[config.mk]
export PLATFORM = asap7
export DESIGN_NAME = mips_wb_writeback
export DESIGN_NICKNAME = d
export VERILOG_FILES = /design/src/rtl/mips_wb_pkg.sv /design/src/rtl/mips_wb_ldfmt.sv /design/src/rtl/mips_wb_writeback.sv
export SDC_FILE = /design/constraint.sdc
export NUM_CORES = 1
export LEC_CHECK = 0
export BUFFER_PORTS_ARGS = -buffer_cell BUFx2_ASAP7_75t_R
export CAP_MARGIN = 0
export CORE_MARGIN = 1
export CORE_UTILIZATION = 30
export CORNER = TC
export CTS_BUF_LIST = BUFx16f_ASAP7_75t_R
export CTS_CLUSTER_SIZE = 40
export DETAILED_ROUTE_END_ITERATION = 8
export GPL_TIMING_DRIVEN = 1
export PLACE_DENSITY = 0.49
export SYNTH_ARGS = -nofsm -noshare
export SYNTH_HDL_FRONTEND = slang
export SYNTH_SLANG_ARGS = --single-unit
[constraint.sdc]
# times in ps, capacitances in fF
create_clock -name clk -period 710 [get_ports clk]
set_input_delay 106.5 -clock clk [delete_from_list [all_inputs] [get_ports clk]]
set_output_delay 106.5 -clock clk [all_outputs]
set_load 10 [all_outputs]
[src/rtl/mips_wb_pkg.sv]
// Shared widths, load-size encodings and writeback FSM states for the WB stage.
package mips_wb_pkg;

  localparam int MIPS_DATA_WIDTH  = 32;
  localparam int MIPS_RFIDX_WIDTH = 5;

  // Load size encodings; 2'b11 is not listed and is treated as a word load.
  localparam logic [1:0] MIPS_LDSZ_B = 2'b00;
  localparam logic [1:0] MIPS_LDSZ_H = 2'b01;
  localparam logic [1:0] MIPS_LDSZ_W = 2'b10;

  typedef enum logic {
    WB_IDLE    = 1'b0,
    WB_WAIT_LD = 1'b1
  } wb_state_e;

endpackage

[src/rtl/mips_wb_ldfmt.sv]
// Load data formatter: big-endian lane select followed by sign/zero extension.
module mips_wb_ldfmt
  import mips_wb_pkg::*;
#(
  parameter int DW = MIPS_DATA_WIDTH
) (
  input  logic [1:0]    size,
  input  logic          is_signed,
  input  logic [1:0]    addr_lo,
  input  logic [DW-1:0] raw,
  output logic [DW-1:0] dat
);

  logic [7:0]  byte_lane;
  logic [15:0] half_lane;

  // Pick the addressed byte/half (address 0 is the most significant lane) and extend it.
  always_comb begin
    case (addr_lo)
      2'b00:   byte_lane = raw[31:24];
      2'b01:   byte_lane = raw[23:16];
      2'b10:   byte_lane = raw[15:8];
      default: byte_lane = raw[7:0];
    endcase
    // addr_lo[0] has no meaning for a halfword; only the upper/lower half is chosen.
    half_lane = addr_lo[1] ? raw[15:0] : raw[31:16];
    case (size)
      MIPS_LDSZ_B: dat = {{(DW-8){is_signed & byte_lane[7]}}, byte_lane};
      MIPS_LDSZ_H: dat = {{(DW-16){is_signed & half_lane[15]}}, half_lane};
      default:     dat = raw;
    endcase
  end

endmodule

[src/rtl/mips_wb_writeback.sv]
// Writeback stage: retires MEM/WB instructions, waits for load data when needed,
// and drives a registered regfile write port with r0 writes suppressed.
module mips_wb_writeback
  import mips_wb_pkg::*;
#(
  parameter int DW = MIPS_DATA_WIDTH,
  parameter int AW = MIPS_RFIDX_WIDTH
) (
  input  logic          clk,
  input  logic          rst_n,
  input  logic          mem_valid,
  output logic          mem_ready,
  input  logic          mem_dest_en,
  input  logic [AW-1:0] mem_dest_idx,
  input  logic [DW-1:0] mem_alu_dat,
  input  logic          mem_is_load,
  input  logic [1:0]    mem_ld_size,
  input  logic          mem_ld_signed,
  input  logic [1:0]    mem_addr_lo,
  input  logic          dmem_rsp_valid,
  input  logic [DW-1:0] dmem_rsp_dat,
  output logic          wb_dest_en,
  output logic [AW-1:0] wb_dest_idx,
  output logic [DW-1:0] wb_dest_dat
);

  wb_state_e     state_reg, state_next;

  logic          cap_dest_en_reg;
  logic [AW-1:0] cap_idx_reg;
  logic [1:0]    cap_ld_size_reg;
  logic          cap_ld_signed_reg;
  logic [1:0]    cap_addr_lo_reg;

  logic          wb_en_reg;
  logic [AW-1:0] wb_idx_reg;
  logic [DW-1:0] wb_dat_reg;

  logic          accept;
  logic          rsp_take;
  logic [DW-1:0] fmt_dat;

  assign accept   = mem_valid & mem_ready;
  assign rsp_take = (state_reg == WB_WAIT_LD) & dmem_rsp_valid;

  mips_wb_ldfmt #(.DW(DW)) u_ldfmt (
    .size      (cap_ld_size_reg),
    .is_signed (cap_ld_signed_reg),
    .addr_lo   (cap_addr_lo_reg),
    .raw       (dmem_rsp_dat),
    .dat       (fmt_dat)
  );

  // FSM state register.
  always_ff @(posedge clk or negedge rst_n) begin
    if (!rst_n) state_reg <= WB_IDLE;
    else        state_reg <= state_next;
  end

  // FSM next state: a load parks the stage until its response arrives.
  always_comb begin
    state_next = state_reg;
    case (state_reg)
      WB_IDLE:    if (accept && mem_is_load) state_next = WB_WAIT_LD;
      WB_WAIT_LD: if (dmem_rsp_valid)        state_next = WB_IDLE;
      default:    state_next = WB_IDLE;
    endcase
  end

  // FSM outputs: back-pressure MEM for as long as a load is outstanding.
  always_comb begin
    mem_ready = (state_reg == WB_IDLE);
  end

  // Capture the retiring instruction's load-related fields on every transfer.
  always_ff @(posedge clk or negedge rst_n) begin
    if (!rst_n) begin
      cap_dest_en_reg   <= 1'b0;
      cap_idx_reg       <= '0;
      cap_ld_size_reg   <= MIPS_LDSZ_B;
      cap_ld_signed_reg <= 1'b0;
      cap_addr_lo_reg   <= 2'b00;
    end else if (accept) begin
      cap_dest_en_reg   <= mem_dest_en;
      cap_idx_reg       <= mem_dest_idx;
      cap_ld_size_reg   <= mem_ld_size;
      cap_ld_signed_reg <= mem_ld_signed;
      cap_addr_lo_reg   <= mem_addr_lo;
    end
  end

  // Regfile write port: one-cycle enable pulse; idx/dat only move when a write issues.
  always_ff @(posedge clk or negedge rst_n) begin
    if (!rst_n) begin
      wb_en_reg  <= 1'b0;
      wb_idx_reg <= '0;
      wb_dat_reg <= '0;
    end else begin
      wb_en_reg <= 1'b0;
      if (accept && !mem_is_load) begin
        if (mem_dest_en && (mem_dest_idx != '0)) begin
          wb_en_reg  <= 1'b1;
          wb_idx_reg <= mem_dest_idx;
          wb_dat_reg <= mem_alu_dat;
        end
      end else if (rsp_take) begin
        if (cap_dest_en_reg && (cap_idx_reg != '0)) begin
          wb_en_reg  <= 1'b1;
          wb_idx_reg <= cap_idx_reg;
          wb_dat_reg <= fmt_dat;
        end
      end
    end
  end

  assign wb_dest_en  = wb_en_reg;
  assign wb_dest_idx = wb_idx_reg;
  assign wb_dest_dat = wb_dat_reg;

endmodule
Word level (Yosys, flattened, before mapping)
Index checks and enable logic that the tools add are counted.
- bits in registers: 50
- bits of input ports: 80
- word-level logic and storage cells: 48
- eq/ne operators: 4
- mux-type cells: 18
- bitwise gates (word level): 5
- reduce and logical (&&, ||, !) cells: 12
- operators with widths (kind ; count):
    $mux 32 ; 4
    $pmux 32 s2 ; 1
    $pmux 8 s3 ; 1
    $mux 5 ; 4
    $mux 16 ; 1
    $reduce_bool 5->1 ; 2
    $mux 1 ; 6
    $and 1x1->1 ; 4
    $eq 2x1->1 const B ; 2
    $logic_and 1x1->1 ; 4
    $logic_not 2->1 ; 2
    $reduce_bool 2->1 ; 2
    $reduce_and 3->1 ; 1
    $eq 2x2->1 const B ; 1
    $ne 2x1->1 const B ; 1
    $pmux 1 s2 ; 1
    $logic_not 1->1 ; 1
    $not 1->1 ; 1

Logic depth before layout (Yosys ltp)
Gate-level depths: netlist of run 1.
- depth in word-level cells: 7
- mapped depth: 8

Hierarchy
Synthesis of run 1 repeated with hierarchy kept, for this count alone.
- cell total of the unflattened synthesis: 390
- area total of the unflattened synthesis: 50.286 µm²
- modules (own cells, without submodules) (module ; times used ; cells an instance ; area each (µm²) ; sequential area each (µm²)):
    mips_wb_writeback ; 1 ; 309 ; 40.926 ; 18.954
    mips_wb_ldfmt ; 1 ; 81 ; 9.360 ; 0.000

Least setup slack after synthesis of run 1
OpenSTA, ideal clock, no wires.
- path kind: register -> register
- start: register state_reg
- end: register wb_idx_reg[1], in the netlist wb_dest_idx[1]
- arrival time: 310.3 ps
- slack: 373.9 ps
- cell stages (with the launch flop): 9
- buffers on the path: 2
- path through: DFFASRHQNx1 > BUFx6f > NAND2x2 > OR2x2 > OA33x2 > INVx3 > BUFx3 > OA211x2 > AOI21x1
- word-level cells in the longest chain between the ends: 5
- RTL lines (item ; line ; RTL):
    start, declared ; mips_wb_writeback.sv:27 ; wb_state_e state_reg, state_next;
    start signal, assigned ; mips_wb_writeback.sv:57 ; else state_reg <= state_next;
    $not 1->1 ; n/a ;
    $and 1x1->1 ; mips_wb_writeback.sv:43 ; assign accept = mem_valid & mem_ready;
    $logic_and 1x1->1 ; mips_wb_writeback.sv:100 ; if (accept && !mem_is_load) begin
    $ne 2x1->1 (no line) or $reduce_bool 2->1 (tied branches) ; n/a ;
    $reduce_and 3->1 (no line) ; n/a ;
    end signal, assigned ; mips_wb_writeback.sv:103 ; wb_idx_reg <= mem_dest_idx;
    end signal, assigned ; mips_wb_writeback.sv:109 ; wb_idx_reg <= cap_idx_reg;
    end, declared ; mips_wb_writeback.sv:36 ; logic [AW-1:0] wb_idx_reg;
Parallel ways exist; a longest one is shown, timed or not.
A chain may end at the register's enable or synchronous reset.

Worst setup path in the final report of run 1
- start: register state_reg
- end: register wb_idx_reg[3], in the netlist wb_dest_idx[3]
Same word-level chain as after synthesis.

==> metrics.yaml, run 1 <==
fmax_mhz: 2110
clk_pin_slew_ps: 12
die_x_um: 14.3
num_vias: 3798
drv_slew: 0
cp.required_ps: 730
route.final.wire_length_um: 1230
synth_compound_area_frac: 0.381
n_antenna_cell: 0
grt_pass1_vias: 3474
worst_clock_skew_ps: 3.06
synthAdderAreaFrac: 0
drt-initial-drc-count: 80
post-route-period-util: 0.667
ys_seq_area_frac: 0.416
synth_comb_area_leader: "compound AO/OA/AOI/OAI gates"
start_util: 0.306
overflow: 0
ant_nets: 0
critPathLaunchType: "flip-flop"
yosys_warnings: 1
clk_path_buf_depth: 2
total_leakage_power_nw: 40.0
wl_m4_um: 102
core.rowCount: 45
grt_max_degree: 51
worst_slew_pin_slew_ps: 238
ys_types: 30
fin_cells: 573
cts_resized: 0
h-tree-depth: 2
crit_path_end_kind: "flip-flop"
worst-path-max-fanout: 41
fin_crit_ps: 474
post-dp-hpwl_um: 939
syn_area_um2: 45.5
syn_to_final_growth_pct: 28.9
drive_gt1_frac: 0.435
netlist_instances: 332
rsz0062_at_grt: "false"
largest_reg_flops: 32
pre_cts_slack_ps: 186
clkLatencyLatePin_ps: 42
synthTopCellsByArea: "DFFASRHQNx1 42%, AO21x1 9.8%, AO22x2 7.7%"
finalHoldViolations: 0
cellPowerDensity_mw_per_mm2: 9040
cts_sinks: 50
design_area_um2: 58.7
worst_ep_arrival_time_ps: 493
cts_hold_buf: 0
place.gp.congestion: 0.528
firstDrtPassIters: 4
peakVddDrop_mv: 1.69
synth_top_area_cell: "DFFASRHQNx1"
cts-root-buf: "BUFx16f"
dr_wl_m3_um: 529
grt_pass1_wl_um: 1870
timing.setup.tns_ps: 0
fp.dieH_um: 14.3
io_pins: 119
final_nets: 563
crit_type: "flip-flop to flip-flop"
hp-class: "flip-flop to flip-flop"
synth_top_area_share: 0.416
synthArstFlopShare: 1.00
dominantRegCellSynth: "DFFASRHQNx1"
via_per_inst: 6.63
drc: 0
avgRoutedWirePerCell_um: 2.15
wl_m2_um: 524
numCtsBuffers: 5
synthSimpleGateAreaFrac: 0.107
synth_seq_cells: 50
setup_ws_ps: 236
postPlaceCellArea_um2: 56.9
post-cts-setup-buffers: 0
portBuffers: 118
place_inst: 566
coreArea_um2: 149
synth_area_per_cell_um2: 0.137
synth_xor_xnor_area_share: 0
top_layer_used: "M5"
slew_headroom: 0.257
setup_violations: 0
cap_violations: 0
status: "completed"
total_power_uw: 530
cts_tree: "done"
design.die.area_um2: 205
grtUsageTotal: 0.0718
[logic make-up after synthesis]
| group | count (synthesis) |
|---|---|
| simple gates | 54 |
| buf+inv | 75 |
| compound gates | 152 |
| flops | 50 |
| other cells | 1 |
[power breakdown]
group / switching [mW] / internal (mW) / total [mW]
clock network: 0.0309 / 0.0496 / 0.0805
registers: 0.0205 / 0.124 / 0.145
logic: 0.192 / 0.113 / 0.305
total: 0.243 / 0.287 / 0.530
[synthesized netlist by cell type, types with 6 or more instances]
cell / count
AO21x1: 51
DFFASRHQNx1: 50
INVx1: 50
OA21x2: 28
AO22x2: 24
AND2x2: 16
AO22x1: 15
BUFx2: 15
NAND2x1: 11
OA211x2: 9
OR3x1: 9
AOI21x1: 8
AO221x1: 7
NOR2x1: 7
AND3x1: 6
BUFx3: 6
[final cells by class]
cell class	count	area (um^2)
flip-flops and latches	50	19.0
fillers	809	90.3
repair buffers	119	8.69
inverters	51	2.26
clock buffers	5	1.60
multi-input cells	206	22.2
well taps	90	2.62
tie cells	50	2.19
clock inverters	2	0.131
[per-layer routing]
metal  GRT usage  up-vias
M1             -     1421
M6             0        0
M4        0.0245       72
M7             0        -
M2         0.171     2061
M5        0.0309        0
M3         0.127      244
[path summary, 6_finish.rpt]
path,slack (ps),start,to,cells after the start
setup / recovery,236,state_reg,wb_dest_idx[3],7
min in group asynchronous,107,rst_n,wb_dest_en,1
setup reg to reg,236,state_reg,wb_dest_idx[3],7
max in group asynchronous,554,rst_n,wb_dest_dat[4],1
hold / removal,58,wb_dest_idx[0],wb_dest_idx[0],1
hold reg to reg,58,wb_dest_idx[0],wb_dest_idx[0],1
[through the flow]
| stage | hold WS, ps | utilization |
|---|---|---|
| final | 57.8 | 0.394 |
| after global routing | 60.2 | 0.394 |
| after CTS | 58.6 | 0.394 |
| after detailed placement | 58.8 | 0.382 |
| after global placement | 58.7 | 0.382 |
| after floorplan | 55.2 | - |
[worst max-delay path, stage by stage, from the launching register on]
cell         delay, ps
DFFASRHQNx1         88
NAND2x2             38
OR2x2               65
OA33x2              49
BUFx3               58
INVx3               64
OA211x2             63
AOI21x1             14
[cell usage in the layout, fill, tap and decap left out, drive strengths merged, types with 3 or more instances in the layout]
cell type / instances
AO21: 51
OA21: 28
OA211: 9
AO221: 7
AOI21: 8
AND3: 6
OAI22: 3
DFFASRHQN: 50
INV: 53
AO22: 39
NAND2: 12
OR3: 9
BUF: 124
AOI22: 3
NOR2: 7
AND2: 16
TIEHI: 50
(Power assumes the default switching activity.)
==> run 2, diff against run 1 <==
Settings changed: ABC_AREA from default to 1, PLACE_DENSITY 0.49 to 0.48.
Clock period 710 ps to 478 ps, I/O delays scaled along.
==> run 2 against run 1 <==
Sequential share of layout area down 5.5 points. Cell count up 24%. Power up 37%. Hold slack worse by 5.1 ps. Fmax up 32%.
==> metrics.yaml, run 2 <==
status: "completed"
fmax_mhz: 2780
total_leakage_power_nw: 48.6
syn_area_um2: 57.1
cts_resized: 0
total_power_uw: 724
post-dp-hpwl_um: 1180
utilization: 0.381
avgRoutedWirePerCell_um: 2.14
hold_slack_ps: 52.8
drive_gt1_frac: 0.276
grt_pass1_vias: 4396
firstDrtPassIters: 4
hold_start: "mem_dest_en"
synth_common_cells: "78 x OAI21x1, 65 x NAND2x1, 57 x INVx1"
io_pins: 119
fin_cells: 708
rsz0062_at_grt: "false"
final_cell_mix: "118 x BUFx2, 78 x OAI21x1, 65 x NAND2x1, 57 x INVx1"
place_inst: 700
worst_clock_skew_ps: 3.58
clkLatencyLatePin_ps: 43
slew_headroom: 0.256
synth_most_common_cell: "OAI21x1"
place.gp.congestion: 0.568
synth_top_area_cell: "DFFASRHQNx1"
cts-root-buf: "BUFx16f"
drt-initial-drc-count: 54
finalHoldViolations: 0
route.final.wire_length_um: 1520
setup_violations: 0
post-cts-setup-buffers: 0
multiInputGateArea_um2: 32.3
worst_slew_pin_slew_ps: 238
worst-path-max-fanout: 30
overflow: 0
synth_comb_area_leader: "compound AO/OA/AOI/OAI gates"
cts_hold_buf: 0
rrSetupSlack_ps: 119
fp.dieH_um: 15.8
yosys_warnings: 1
synth_top_area_share: 0.332
synthTopCellsByArea: "DFFASRHQNx1 33%, OAI21x1 16%, NAND2x1 10%"
pre_cts_slack_ps: 118
coreArea_um2: 186
syn_to_final_growth_pct: 23.9
synthArstFlopShare: 1.00
setup_ws_ps: 119
h-tree-depth: 2
design_area_um2: 70.8
critPathLaunchType: "flip-flop"
drv_slew: 0
crit_chain: "NAND2x2 -> NOR2x2 -> NAND2x1 -> NOR2x2 -> NOR2x1 -> BUFx3 -> NAND2x1 -> OAI21x1"
cap_violations: 0
clk_path_buf_depth: 2
synthAdderAreaFrac: 0
final-seq-area_um2: 19.0
cts_sinks: 50
n_antenna_cell: 0
post-route-period-util: 0.752
wl_m2_um: 631
start_util: 0.307
cp.required_ps: 501
synthSimpleGateAreaFrac: 0.248
synth_seq_cells: 50
cp-startpoint: "state_reg"
portBuffers: 118
final_nets: 687
peakVddDrop_mv: 2.34
worst_ep_arrival_time_ps: 383
cp_slowest_stage_delay_ps: 87
synth_area_per_cell_um2: 0.125
clk_pin_slew_ps: 14
grt_max_degree: 51
num_vias: 4532
hp-class: "input pin to flip-flop"
design.die.area_um2: 250
core.rowCount: 50
crit_path_end_kind: "flip-flop"
synth_compound_area_frac: 0.318
largest_reg_flops: 32
reg2reg_from: "state_reg"
postPlaceCellArea_um2: 68.4
cellPowerDensity_mw_per_mm2: 10200
cp_slowest_cell: "DFFASRHQNx1"
ys_seq_area_frac: 0.332
synth_xor_xnor_area_share: 0
die_x_um: 15.8
fin_crit_ps: 359
numCtsBuffers: 5
layout.cells.most_common: "BUFx2"
dr_wl_m3_um: 702
netlist_instances: 457
grtUsageTotal: 0.0750
crit_type: "flip-flop to flip-flop"
drc: 0
via_per_inst: 6.40
timing.setup.tns_ps: 0
n_fill_cell: 1030
ant_nets: 0
cts_tree: "done"
grt_pass1_wl_um: 2320
ys_types: 25
dominantRegCellSynth: "DFFASRHQNx1"
wl_m4_um: 125
[run 2: final cells by class]
class,instances,share of cell area
clock inverters,3,0.0105
clock buffers,5,0.0227
flip-flops and latches,50,0.268
inverters,59,0.0377
tie cells,50,0.0309
multi-input cells,314,0.457
well taps,100,0.0412
repair buffers,127,0.133
[run 2: routing by layer]
layer	up-vias	part of all wire	track usage
M6	0	0	0
M7	-	0	0
M4	67	0.082	0.0272
M3	223	0.46	0.147
M5	0	0.039	0.0178
M2	2500	0.42	0.174
M1	1742	-	-
[run 2: worst paths after layout]
path,to,cells after the start
max in group asynchronous,wb_dest_dat[31],1
min in group asynchronous,wb_dest_dat[1],1
min reg2reg,wb_dest_dat[27],3
max,wb_dest_dat[14],8
max reg2reg,wb_dest_dat[14],8
min,cap_dest_en_reg,2
[run 2: kinds of logic (layout without fill, tap and decap cells)]
logic type	Yosys count	after routing
AOI/OAI and AO/OA	163	163
and+or+nand+nor	151	151
buffers and inverters	92	194
DFF	50	50
other	1	50
[run 2: power by group]
part           switching [mW]  internal, mW
Clock                  0.0568        0.0769
Sequential             0.0159         0.165
Combinational           0.293         0.116
[run 2: worst max-delay path: cells and delay by family, from the launching register on]
family                 cells  cell delay, ps
AO/OA/AOI/OAI              1              12
buffers and inverters      1              58
flip-flops                 1              87
AND/OR/NAND/NOR            6             164
